File: config.mk
export PLATFORM = asap7
export DESIGN_NAME = uart_rx_frame_parser
export DESIGN_NICKNAME = d
export VERILOG_FILES = /design/src/rtl/uart_rx_frame_parser.sv
export SDC_FILE = /design/constraint.sdc
export NUM_CORES = 1
export LEC_CHECK = 0
export ABC_AREA = 0
export BUFFER_PORTS_ARGS = -buffer_cell BUFx2_ASAP7_75t_R
export CAP_MARGIN = 10
export CORE_ASPECT_RATIO = 0.5
export CORE_MARGIN = 1
export CORE_UTILIZATION = 29
export CORNER = WC
export CTS_CLUSTER_SIZE = 16
export DETAILED_ROUTE_END_ITERATION = 8
export PLACE_DENSITY = 0.51
export SYNTH_ARGS = -nofsm -noshare
export SYNTH_HDL_FRONTEND = slang
export SYNTH_SLANG_ARGS = --single-unit
File: constraint.sdc
# times in ps, capacitances in fF
create_clock -name clk -period 540 [get_ports clk]
set_input_delay 108 -clock clk [delete_from_list [all_inputs] [get_ports clk]]
set_output_delay 108 -clock clk [all_outputs]
set_load 3 [all_outputs]
File: src/rtl/uart_rx_frame_parser.sv
// Frame parser for a UART byte stream: SOF 0xA5, LEN, LEN payload bytes, XOR checksum; payload replayed on a valid/ready port.
// Optional inter-byte timeout enabled by defining UART_FRAME_TIMEOUT_EN.
module uart_rx_frame_parser #(
    parameter int c_maxlen         = 16,
    parameter int c_clkfreq        = 100_000_000,
    parameter int c_timeout_cycles = 100_000
) (
    input  logic       clk,
    input  logic       rst_n,
    input  logic [7:0] din_i,
    input  logic       din_valid_i,
    output logic [7:0] pl_data_o,
    output logic       pl_valid_o,
    input  logic       pl_ready_i,
    output logic       pl_last_o,
    output logic       frame_ok_o,
    output logic       frame_err_o,
    output logic [1:0] err_code_o,
    output logic       drop_tick_o
);

    typedef enum logic [2:0] {S_IDLE, S_LEN, S_PAYLOAD, S_CHK, S_SEND} state_t;

    localparam int         c_aw       = (c_maxlen > 1) ? $clog2(c_maxlen) : 1;
    localparam int         c_depth    = 1 << c_aw;
    localparam logic [7:0] c_sof      = 8'hA5;
    localparam logic [7:0] c_maxlen_b = 8'(c_maxlen);
    localparam logic [1:0] c_err_len  = 2'b01;
    localparam logic [1:0] c_err_chk  = 2'b10;
    localparam logic [1:0] c_err_to   = 2'b11;

    if (c_maxlen < 1 || c_maxlen > 255 || c_clkfreq < 1 || c_timeout_cycles < 1) begin : g_param_check
        $error("uart_rx_frame_parser: parameter out of range");
    end

    state_t     r_state;
    state_t     w_state_nxt;
    logic [7:0] r_len;
    logic [7:0] r_chk;
    logic [7:0] r_wr_idx;
    logic [7:0] r_rd_idx;
    logic [7:0] r_buf [c_depth];
    logic       r_frame_ok;
    logic       r_frame_err;
    logic       r_drop;
    logic [1:0] r_err_code;

    logic       w_len_bad;
    logic       w_last_wr;
    logic       w_chk_match;
    logic       w_rd_last;
    logic       w_handshake;
    logic       w_timeout;
    logic       w_err_set;
    logic [1:0] w_err_code;
    logic       w_ok_set;
    logic       w_drop_set;
    logic       w_pl_valid;
    logic       w_pl_last;
    logic [7:0] w_pl_data;

    assign w_len_bad   = (din_i == 8'd0) || (din_i > c_maxlen_b);
    assign w_last_wr   = (r_wr_idx == r_len - 8'd1);
    assign w_chk_match = (din_i == r_chk);
    assign w_rd_last   = (r_rd_idx == r_len - 8'd1);
    assign w_handshake = (r_state == S_SEND) && pl_ready_i;

`ifdef UART_FRAME_TIMEOUT_EN
    logic [31:0] r_to_cnt;
    logic        w_wait_state;

    assign w_wait_state = (r_state == S_LEN) || (r_state == S_PAYLOAD) || (r_state == S_CHK);
    assign w_timeout    = w_wait_state && !din_valid_i && (r_to_cnt == 32'(c_timeout_cycles - 1));

    // Restarts on every byte and on every state change, so entering a waiting state starts from zero.
    always_ff @(posedge clk) begin
        if (!rst_n) begin
            r_to_cnt <= '0;
        end else if (!w_wait_state || din_valid_i || (w_state_nxt != r_state)) begin
            r_to_cnt <= '0;
        end else begin
            r_to_cnt <= r_to_cnt + 32'd1;
        end
    end
`else
    assign w_timeout = 1'b0;
`endif

    // NOTE: sequential state uses non-blocking (<=) so every register samples pre-edge values.
    always_ff @(posedge clk) begin
        if (!rst_n) begin
            r_state <= S_IDLE;
        end else begin
            r_state <= w_state_nxt;
        end
    end

    // NOTE: every always_comb output gets a default first, so no path can infer a latch.
    always_comb begin
        w_state_nxt = r_state;
        case (r_state)
            S_IDLE: begin
                if (din_valid_i && (din_i == c_sof)) w_state_nxt = S_LEN;
            end
            S_LEN: begin
                if (w_timeout)        w_state_nxt = S_IDLE;
                else if (din_valid_i) w_state_nxt = w_len_bad ? S_IDLE : S_PAYLOAD;
            end
            S_PAYLOAD: begin
                if (w_timeout)                     w_state_nxt = S_IDLE;
                else if (din_valid_i && w_last_wr) w_state_nxt = S_CHK;
            end
            S_CHK: begin
                if (w_timeout)        w_state_nxt = S_IDLE;
                else if (din_valid_i) w_state_nxt = w_chk_match ? S_SEND : S_IDLE;
            end
            S_SEND: begin
                if (w_handshake && w_rd_last) w_state_nxt = S_IDLE;
            end
            default: w_state_nxt = S_IDLE;
        endcase
    end

    always_comb begin
        w_pl_valid = 1'b0;
        w_pl_last  = 1'b0;
        w_pl_data  = 8'h00;
        w_err_set  = 1'b0;
        w_err_code = 2'b00;
        w_ok_set   = 1'b0;
        w_drop_set = 1'b0;
        if (w_timeout) begin
            w_err_set  = 1'b1;
            w_err_code = c_err_to;
        end
        case (r_state)
            S_LEN: begin
                if (din_valid_i && w_len_bad) begin
                    w_err_set  = 1'b1;
                    w_err_code = c_err_len;
                end
            end
            S_CHK: begin
                if (din_valid_i && !w_chk_match) begin
                    w_err_set  = 1'b1;
                    w_err_code = c_err_chk;
                end
            end
            S_SEND: begin
                w_pl_valid = 1'b1;
                w_pl_data  = r_buf[r_rd_idx[c_aw-1:0]];
                w_pl_last  = w_rd_last;
                w_ok_set   = w_handshake && w_rd_last;
                // Bytes arriving while streaming are discarded, including during the final handshake.
                w_drop_set = din_valid_i;
            end
            default: ;
        endcase
    end

    always_ff @(posedge clk) begin
        if (!rst_n) begin
            r_len    <= 8'd0;
            r_chk    <= 8'd0;
            r_wr_idx <= 8'd0;
            r_rd_idx <= 8'd0;
        end else begin
            case (r_state)
                S_LEN: begin
                    if (din_valid_i && !w_len_bad) begin
                        r_len    <= din_i;
                        r_chk    <= din_i;
                        r_wr_idx <= 8'd0;
                    end
                end
                S_PAYLOAD: begin
                    if (din_valid_i) begin
                        r_chk    <= r_chk ^ din_i;
                        r_wr_idx <= r_wr_idx + 8'd1;
                    end
                end
                S_CHK: begin
                    if (din_valid_i) r_rd_idx <= 8'd0;
                end
                S_SEND: begin
                    if (w_handshake) r_rd_idx <= r_rd_idx + 8'd1;
                end
                default: ;
            endcase
        end
    end

    // NOTE: the payload buffer has no reset; it is always written before it is read.
    always_ff @(posedge clk) begin
        if ((r_state == S_PAYLOAD) && din_valid_i) begin
            r_buf[r_wr_idx[c_aw-1:0]] <= din_i;
        end
    end

    always_ff @(posedge clk) begin
        if (!rst_n) begin
            r_frame_ok  <= 1'b0;
            r_frame_err <= 1'b0;
            r_drop      <= 1'b0;
            r_err_code  <= 2'b00;
        end else begin
            r_frame_ok  <= w_ok_set;
            r_frame_err <= w_err_set;
            r_drop      <= w_drop_set;
            if (w_err_set) r_err_code <= w_err_code;
        end
    end

    assign pl_valid_o  = w_pl_valid;
    assign pl_data_o   = w_pl_data;
    assign pl_last_o   = w_pl_last;
    assign frame_ok_o  = r_frame_ok;
    assign frame_err_o = r_frame_err;
    assign drop_tick_o = r_drop;
    assign err_code_o  = r_err_code;

endmodule

==> results of run 1 <==
==> logic make-up (layout without fill, tap and decap cells) <==
logic type	Yosys count	count (layout)	share of synthesized area
XOR/XNOR	32	32	0.0406
buffers and inverters	178	216	0.0886
AND/OR/NAND/NOR	338	338	0.240
flip-flops	172	172	0.390
AO/OA/AOI/OAI	301	301	0.240
==> Yosys cell counts <==
cell and n:
OR3x1 34, BUFx6f 8, AO221x1 1, AOI211x1 3
OR2x2 10, AND5x1 1, XNOR2x2 18, OR4x2 1
DFFHQNx1 172, BUFx3 13, NAND3x1 1, BUFx12f 1
AND3x1 47, XOR2x2 8, AOI21x1 8, AO21x1 124
AND3x4 1, XNOR2x1 6, NAND2x1 112, AND4x1 9
AND5x2 2, AND2x4 2, OR4x1 11, INVx3 2
OR5x1 3, OAI21x1 14, OA21x2 67, BUFx2 59
NOR2x1 75, OA31x2 1, BUFx4f 3, AOI22x1 2
AND4x2 1, AND2x2 27, NAND2x2 1, INVx1 92
OA211x2 81
==> layer usage <==
metal | up-vias | part of all wire | global-route usage
M7 | - | 0 | 0
M6 | 0 | 0 | 0
M5 | 0 | 0.019 | 0.0148
M4 | 56 | 0.073 | 0.0204
M3 | 409 | 0.45 | 0.123
M2 | 5074 | 0.46 | 0.171
M1 | 3471 | - | -
==> repair_timing <==
action / CTS / global route
gates cloned: 2 / 1
pin swaps: 19 / 6
hold buffers: 0 / 0
endpoints found under the setup margin: 9 / 10
setup buffers: 10 / 0
resized for setup: 48 / 5
==> worst register-to-register path, stage delays in order (launching register included) <==
cell and delay, ps:
DFFHQNx1 108, INVx3 35, AND3x4 55, AND4x1 89, AND3x1 50, BUFx2 70
NOR2x1 34, AO21x1 37
==> per-stage QoR <==
stage                     power (mW)  hold slack (ps)  cell area [µm²]  setup WS [ps]  setup TNS (ps)
final                          0.664             27.1              143           -110            -928
after global routing           0.677             20.9              143           -121           -1054
after CTS                      0.667             25.2              142           -104            -902
after detailed placement       0.321             96.8              132           7.66               0
after global placement         0.321             96.7              132           9.38               0
after floorplan                0.317             90.9              128           51.0               0
==> state kept, by name, indices dropped and copies added, names as in the netlist, named ones only <==
signal,count
drop_tick_o,1
r_len,8
frame_ok_o,1
err_code_o,2
r_wr_idx,8
r_chk,8
r_buf,128
r_rd_idx,8
frame_err_o,1
r_state,3
==> power groups by stage <==
stage | clock network, mW | logic, mW | registers, mW
2_1_floorplan | 0 | 0.00915 | 0.307
3_3_place_gp | 0 | 0.0139 | 0.307
3_5_place_dp | 0 | 0.0139 | 0.307
4_1_cts | 0.355 | 0.0140 | 0.298
5_1_grt | 0.365 | 0.0146 | 0.298
6_report | 0.352 | 0.0138 | 0.298
==> worst max path at each step <==
stage                   start            to  slack, ps  cells past startpoint
CTS                 flip-flop  pl_data_o[5]       -104                      7
global route        flip-flop  pl_data_o[2]       -121                      8
detailed placement  flip-flop  pl_data_o[6]          8                      7
floorplan            r_len[2]     pl_last_o         51                      6
finish              flip-flop  pl_data_o[4]       -110                      7
global placement    flip-flop  pl_data_o[4]          9                      8
==> layout make-up <==
type                       count  area (µm²)
clock buffer                  27        7.20
tap                          136        3.97
clock inverter                 5       0.467
fill                        1989         290
sequential                   172        50.2
timing repair buffer          90        9.52
multi-input combinational    671        67.0
inverter                      94        4.20
==> impl_metrics.yaml, run 1 <==
pwr:
  ir_worst_vdd_mv: 2.42
  p_per_area_nw_per_um2: 4660
  netSwitchingPower_mw: 0.135
  internal_power_mw: 0.526
  p_seq_frac: 0.449
  p_leak_nw: 2160
  power_frac_clock: 0.530
  combPwrFrac: 0.021
  netSwitchingFraction: 0.204
sta:
  drv_slew: 0
  final.setup_skew_ps: 10.9
  period_needed_ps: 650
  max_freq_mhz: 1540
  hold_violations: 0
  relSlewSlack: 0.427
  finalSetupViolations: 9
  rsz0062_at_grt: "true"
  finalCritPeriodShare: 1.20
  layout_setup_ws_ps: -110
  tightest_slew_ps: 183
routing:
  vias: 9010
  dr.pass1.iters: 4
  drc: 0
  wl_um: 2980
  wl_m2_um: 1380
  viasPerCell: 7.54
  wl_m4_um: 217
  route.m3.wl_um: 1330
  wl_per_cell_um: 2.49
  drt_iter0_drc: 252
  ant_nets: 0
critical_path:
  r2r_setup_slack_ps: 49
  crit_family: "compound AO/OA/AOI/OAI gates"
  cp_max_fo: 8
  critPathKind: "flip-flop to primary output"
  critPathMaxStageDelay_ps: 117
  r2r_start: "r_state[1]"
  cp-end-kind: "primary output"
  reg2reg_depth: 7
  slowest_stage: "DFFHQNx3"
  r2r_end: "r_buf[3][5]"
  start_kind: "flip-flop"
  path_buf_inv: 3
  required_ps: 432
  cp.arrival_ps: 542
  path_cells: "BUFx12f > BUFx12f > OA211x2 > OR3x1 > OA211x2 > OA21x2 > BUFx6f"
place:
  finalWeightedCongestion: 0.562
  placed_cells: 1150
  dp_hpwl_um: 2050
  io_buffers: 26
yosys:
  synth_cell_types: 37
  synth_seq_area_share: 0.390
  syn_inst: 1021
  yosys_register_bits: 172
  synthTopCellsByArea: "DFFHQNx1 39%, AO21x1 8.4%, NAND2x1 7.6%, OA211x2 7.4%, OA21x2 5.3%"
  syn_area_per_cell_um2: 0.126
  syn_area_um2: 128
  syn_nets: 1033
  yosys_warnings: 1
  synth.top_cell.area_share: 0.390
  yosys.area.top_type: "DFFHQNx1"
clocking:
  cts.sinks: 172
  cts.htree.levels: 4
  numCtsBuffers: 17
  clkSlewWorstSetupHoldPaths_ps: 20
  clock_latency_ps: 116
  clockBufferDepth: 2
  cts_tree: "done"
  root_buffer: "BUFx8"
hold_path:
  hp-start: "pl_ready_i"
  hold_end: "frame_ok_o"
  hold_class: "input port to flip-flop"
  holdPathStages: 2
finish:
  nets: 1058
  final_common_cell: "DFFHQNx1"
  final_cell_mix: "169 x DFFHQNx1, 124 x AO21x1, 112 x NAND2x1"
  final_cell_count_no_fill: 1195
  area_growth_syn_to_layout_pct: 11.0
  antenna_cells: 0
  drive_gt1_frac: 0.330
  utilization: 0.329
grt:
  grt_overflow_total: 0
  grt_use_total: 0.0674
  grt_pass1_wl_um: 4450
  grt_pass1_vias: 8086
  grt_max_degree: 31
status:
  outcome: "finished with violations"
  violations: "negative setup slack"
floorplan:
  initial_core_util: 0.297
  die-area_um2: 536
  die_w_um: 31.8
  die_height_um: 16.9
  rows: 54
  coreArea_um2: 433
  ios: 27
job:
  maxCapViolCount: 0
(Power assumes the default switching activity.)
==> run 2, diff against run 1 <==
--- a/config.mk
+++ b/config.mk
@@ -12,6 +12,7 @@
 export CORE_MARGIN = 1
 export CORE_UTILIZATION = 29
 export CORNER = WC
+export CTS_BUF_LIST = BUFx8_ASAP7_75t_R BUFx16f_ASAP7_75t_R
 export CTS_CLUSTER_SIZE = 16
 export DETAILED_ROUTE_END_ITERATION = 8
 export PLACE_DENSITY = 0.51
==> impl_metrics.yaml, run 2 (synthesis gave the netlist of run 1 again) <==
status:
  outcome: "finished with violations"
  violations: "negative setup slack"
hold_path:
  hold_class: "input port to flip-flop"
floorplan:
  die-area_um2: 536
  ios: 27
  coreArea_um2: 433
  initial_core_util: 0.297
  rows: 54
  die_w_um: 31.8
  die_height_um: 16.9
routing:
  dr.pass1.iters: 4
  drc: 0
  wl_per_cell_um: 2.49
  wl_um: 2980
  viasPerCell: 7.44
  drt_iter0_drc: 245
  vias: 8891
  ant_nets: 0
grt:
  grt_overflow_total: 0
  grt_pass1_wl_um: 4440
  grt_use_total: 0.0672
  grt_max_degree: 31
  grt_pass1_vias: 8070
sta:
  finalSetupViolations: 9
  max_freq_mhz: 1540
  relSlewSlack: 0.421
  finalCritPeriodShare: 1.21
  hold_violations: 0
  final.setup_skew_ps: 11.1
  tightest_slew_ps: 185
  layout_setup_ws_ps: -111
  fin_tns_setup_ps: -937
  period_needed_ps: 651
  rsz0062_at_grt: "true"
  drv_slew: 0
finish:
  largest_reg_flops: 128
  area_growth_syn_to_layout_pct: 10.4
  antenna_cells: 0
  final_cell_mix: "169 x DFFHQNx1, 124 x AO21x1, 112 x NAND2x1"
  final_common_cell: "DFFHQNx1"
  utilization: 0.327
  drive_gt1_frac: 0.326
  final_cell_count_no_fill: 1195
  design_area_um2: 142
  nets: 1058
critical_path:
  slowest_stage: "DFFHQNx3"
  cp_max_fo: 8
  cp-end-kind: "primary output"
  path_cells: "BUFx12f > BUFx12f > OA211x2 > OR3x1 > OA211x2 > OA21x2 > BUFx6f"
  critPathMaxStageDelay_ps: 117
  crit_family: "compound AO/OA/AOI/OAI gates"
  start_kind: "flip-flop"
  cp.arrival_ps: 543
  required_ps: 432
  critPathKind: "flip-flop to primary output"
  path_buf_inv: 3
place:
  placed_area_um2: 132
  io_buffers: 26
  finalWeightedCongestion: 0.562
  dp_hpwl_um: 2050
  pre_cts_slack_ps: 7.66
  placed_cells: 1150
clocking:
  cts.sinks: 172
  root_buffer: "BUFx8"
  numCtsBuffers: 17
  clkSlewWorstSetupHoldPaths_ps: 20
  clock_latency_ps: 116
  cts.htree.levels: 4
  clockBufferDepth: 2
  cts_tree: "done"
pwr:
  p_per_area_nw_per_um2: 4480
  p_leak_nw: 2140
  ir_worst_vdd_mv: 2.41
job:
  maxCapViolCount: 0
-- run 2: cell count changes in the layout (fill, tap and decap cells not counted), sizes merged --
| cell | delta |
|---|---|
| INV | +7 |
| BUF | -7 |
-- run 2: routing by layer --
layer  vias up  global-route usage  wire [µm]
M2        5019               0.171       1380
M6           0                   0          0
M3         360               0.122       1340
M5           0              0.0146         48
M1        3471                   -          -
M7           -                   0          0
M4          41              0.0198        210
-- run 2: worst register-to-register path, delay by kind of cell, from the launching register on --
family | cells | stage delay, ps
buffers and inverters | 2 | 104
AND/OR/NAND/NOR | 4 | 229
flip-flops | 1 | 108
AO/OA/AOI/OAI | 1 | 37
-- run 2: per-stage QoR --
stage,power (mW),hold WS [ps]
2_1_floorplan,0.317,90.9
3_3_place_gp,0.321,96.7
3_5_place_dp,0.321,96.8
4_1_cts,0.638,24.0
5_1_grt,0.648,22.0
6_report,0.635,27.4
-- run 2: area by class of cell --
| class | count | area (µm²) |
|---|---|---|
| sequential | 172 | 50.2 |
| fill | 1992 | 291 |
| timing repair buffer | 90 | 9.52 |
| tap | 136 | 3.97 |
| multi-input combinational | 671 | 67.0 |
| inverter | 94 | 4.20 |
| clock inverter | 12 | 0.816 |
| clock buffer | 20 | 6.12 |
-- run 2: path summary, 6_finish.rpt --
check / depth (start not counted) / end / slack [ps] / startpoint
max: 7 / pl_data_o[4] / -111 / flip-flop
min: 2 / frame_ok_o / 27 / pl_ready_i
max reg2reg: 7 / r_buf[3][5] / 47 / r_state[1]
min reg2reg: 2 / r_buf[11][6] / 98 / r_buf[11][6]
-- run 2: power by group --
| part | leakage (nW) | internal (mW) | switching [mW] |
|---|---|---|---|
| clock network | 145 | 0.196 | 0.126 |
| logic | 1500 | 0.00330 | 0.00897 |
| registers | 499 | 0.298 | 0.0000444 |
| total | 2140 | 0.498 | 0.135 |
-- run 2: timing repair --
action	4_1_cts	5_1_grt
setup buffers	10	0
cloned	2	1
hold buffers	0	0
pin swaps	19	6
endpoints found under the setup margin	9	10
gates resized for setup	48	5
==> run 3, diff against run 2 <==
--- a/config.mk
+++ b/config.mk
@@ -8,13 +8,13 @@
 export ABC_AREA = 0
 export BUFFER_PORTS_ARGS = -buffer_cell BUFx2_ASAP7_75t_R
 export CAP_MARGIN = 10
-export CORE_ASPECT_RATIO = 0.5
 export CORE_MARGIN = 1
 export CORE_UTILIZATION = 29
 export CORNER = WC
 export CTS_BUF_LIST = BUFx8_ASAP7_75t_R BUFx16f_ASAP7_75t_R
 export CTS_CLUSTER_SIZE = 16
 export DETAILED_ROUTE_END_ITERATION = 8
+export MAX_ROUTING_LAYER = M5
 export PLACE_DENSITY = 0.51
 export SYNTH_ARGS = -nofsm -noshare
 export SYNTH_HDL_FRONTEND = slang
==> impl_metrics.yaml, run 3 (synthesis gave the netlist of run 1 again) <==
routing:
  wl_per_cell_um: 2.35
  dr.pass1.iters: 4
  viasPerCell: 7.08
  drt_iter0_drc: 250
  vias: 8551
  ant_nets: 0
  wl_um: 2840
  drc: 0
sta:
  drv_slew: 0
  finalCritPeriodShare: 1.21
  rsz0062_at_grt: "true"
  hold_violations: 0
  period_needed_ps: 655
  layout_setup_ws_ps: -115
  final.setup_skew_ps: 13.0
  relSlewSlack: 0.352
  finalSetupViolations: 9
  fin_hold_ws_ps: 26.4
  fin_tns_setup_ps: -977
  tightest_slew_ps: 207
  max_freq_mhz: 1530
floorplan:
  rows: 77
  die_w_um: 23.0
  die_height_um: 23.0
  die-area_um2: 531
  initial_core_util: 0.294
  ios: 27
  coreArea_um2: 437
pwr:
  p_per_area_nw_per_um2: 4520
  ir_worst_vdd_mv: 2.48
  p_leak_nw: 2050
  fin_total_pwr_mw: 0.636
finish:
  nFillCells: 2008
  design_area_um2: 141
  final_common_cell: "DFFHQNx1"
  multi_input_area_um2: 67.0
  final_cell_mix: "170 x DFFHQNx1, 124 x AO21x1, 112 x NAND2x1"
  final_cell_count_no_fill: 1207
  area_growth_syn_to_layout_pct: 9.56
  utilization: 0.322
  drive_gt1_frac: 0.324
  antenna_cells: 0
  largest_reg_flops: 128
  nets: 1052
  seq_area_um2: 50.2
clocking:
  clkSlewWorstSetupHoldPaths_ps: 21
  cts.sinks: 172
  root_buffer: "BUFx8"
  cts_tree: "done"
  clockBufferDepth: 2
  cts.htree.levels: 4
  numCtsBuffers: 17
  clock_latency_ps: 118
critical_path:
  cp-end-kind: "primary output"
  path_common_cell: "BUFx6f"
  crit_end: "pl_data_o[3]"
  required_ps: 432
  path_cells: "BUFx6f > BUFx6f > NAND2x1 > OA211x2 > OR3x1 > AND3x1 > OA21x2 > BUFx2"
  reg2reg_depth: 6
  cp.arrival_ps: 547
  critPathMaxStageDelay_ps: 106
  start_kind: "flip-flop"
  r2r_start: "r_state[1]"
  critPathKind: "flip-flop to primary output"
  r2r_setup_slack_ps: 60
  slowest_stage: "DFFHQNx3"
  r2r_end: "r_buf[13][4]"
  cp_max_fo: 19
status:
  violations: "negative setup slack"
  outcome: "finished with violations"
place:
  dp_hpwl_um: 1920
  placed_area_um2: 132
  io_buffers: 26
  finalWeightedCongestion: 0.578
  pre_cts_slack_ps: 2.34
  placed_cells: 1168
grt:
  grt_pass1_vias: 7666
  grt_max_degree: 37
  grt_overflow_total: 0
  grt_pass1_wl_um: 4310
  grt_use_total: 0.0853
hold_path:
  hold_class: "input port to flip-flop"
job:
  maxCapViolCount: 0
run 3: changes by cell type in the layout (fill, tap and decap cells not counted), sizes merged:
| cell | previous run | this run |
|---|---|---|
| BUF | 110 | 102 |
| CKINVDC | 0 | 3 |
| INV | 106 | 105 |
run 3: power breakdown:
group          switching, mW  leakage, nW  total (mW)  internal [mW]
registers          0.0000292          499       0.298          0.298
logic                0.00884         1410      0.0135        0.00329
clock network          0.137          145       0.325          0.187
total                  0.146         2050       0.636          0.488
run 3: area by class of cell:
cell class,instances,area share
Timing Repair Buffer,84,0.0521
Sequential cell,172,0.357
Inverter,94,0.0297
Tap cell,154,0.0319
Clock buffer,18,0.0400
Clock inverter,14,0.0137
Multi-Input combinational cell,671,0.476
run 3: what timing repair did:
action | CTS | global route
hold buffers | 0 | 0
pin swaps | 3 | 0
setup buffers | 5 | 2
cloned | 0 | 0
gates resized for setup | 6 | 1
endpoints found under the setup margin | 10 | 10
run 3: worst min path at each step:
stage           startpoint          end  slack [ps]  cells past startpoint
2_1_floorplan     r_len[7]     r_len[7]          91                      1
3_3_place_gp      r_len[7]     r_len[7]          97                      1
3_5_place_dp   r_buf[5][1]  r_buf[5][1]          97                      2
4_1_cts         pl_ready_i   frame_ok_o          23                      2
5_1_grt         pl_ready_i   frame_ok_o          20                      2
6_report        pl_ready_i   frame_ok_o          26                      2
run 3: per-layer routing:
| metal | wire [µm] | vias to the layer above | track usage |
|---|---|---|---|
| M1 | - | 3457 | - |
| M2 | 1300 | 4795 | 0.164 |
| M3 | 1350 | 265 | 0.124 |
| M4 | 144 | 34 | 0.0167 |
| M5 | 37 | 0 | 0.0141 |
| M6 | 0 | 0 | - |
| M7 | 0 | - | - |
run 3: critical path, delay by kind of cell, from the launching register on:
kind / cells / cell delay, ps
AND/OR/NAND/NOR: 3 / 95
buffers and inverters: 3 / 134
flip-flops: 1 / 106
AO/OA/AOI/OAI: 2 / 91
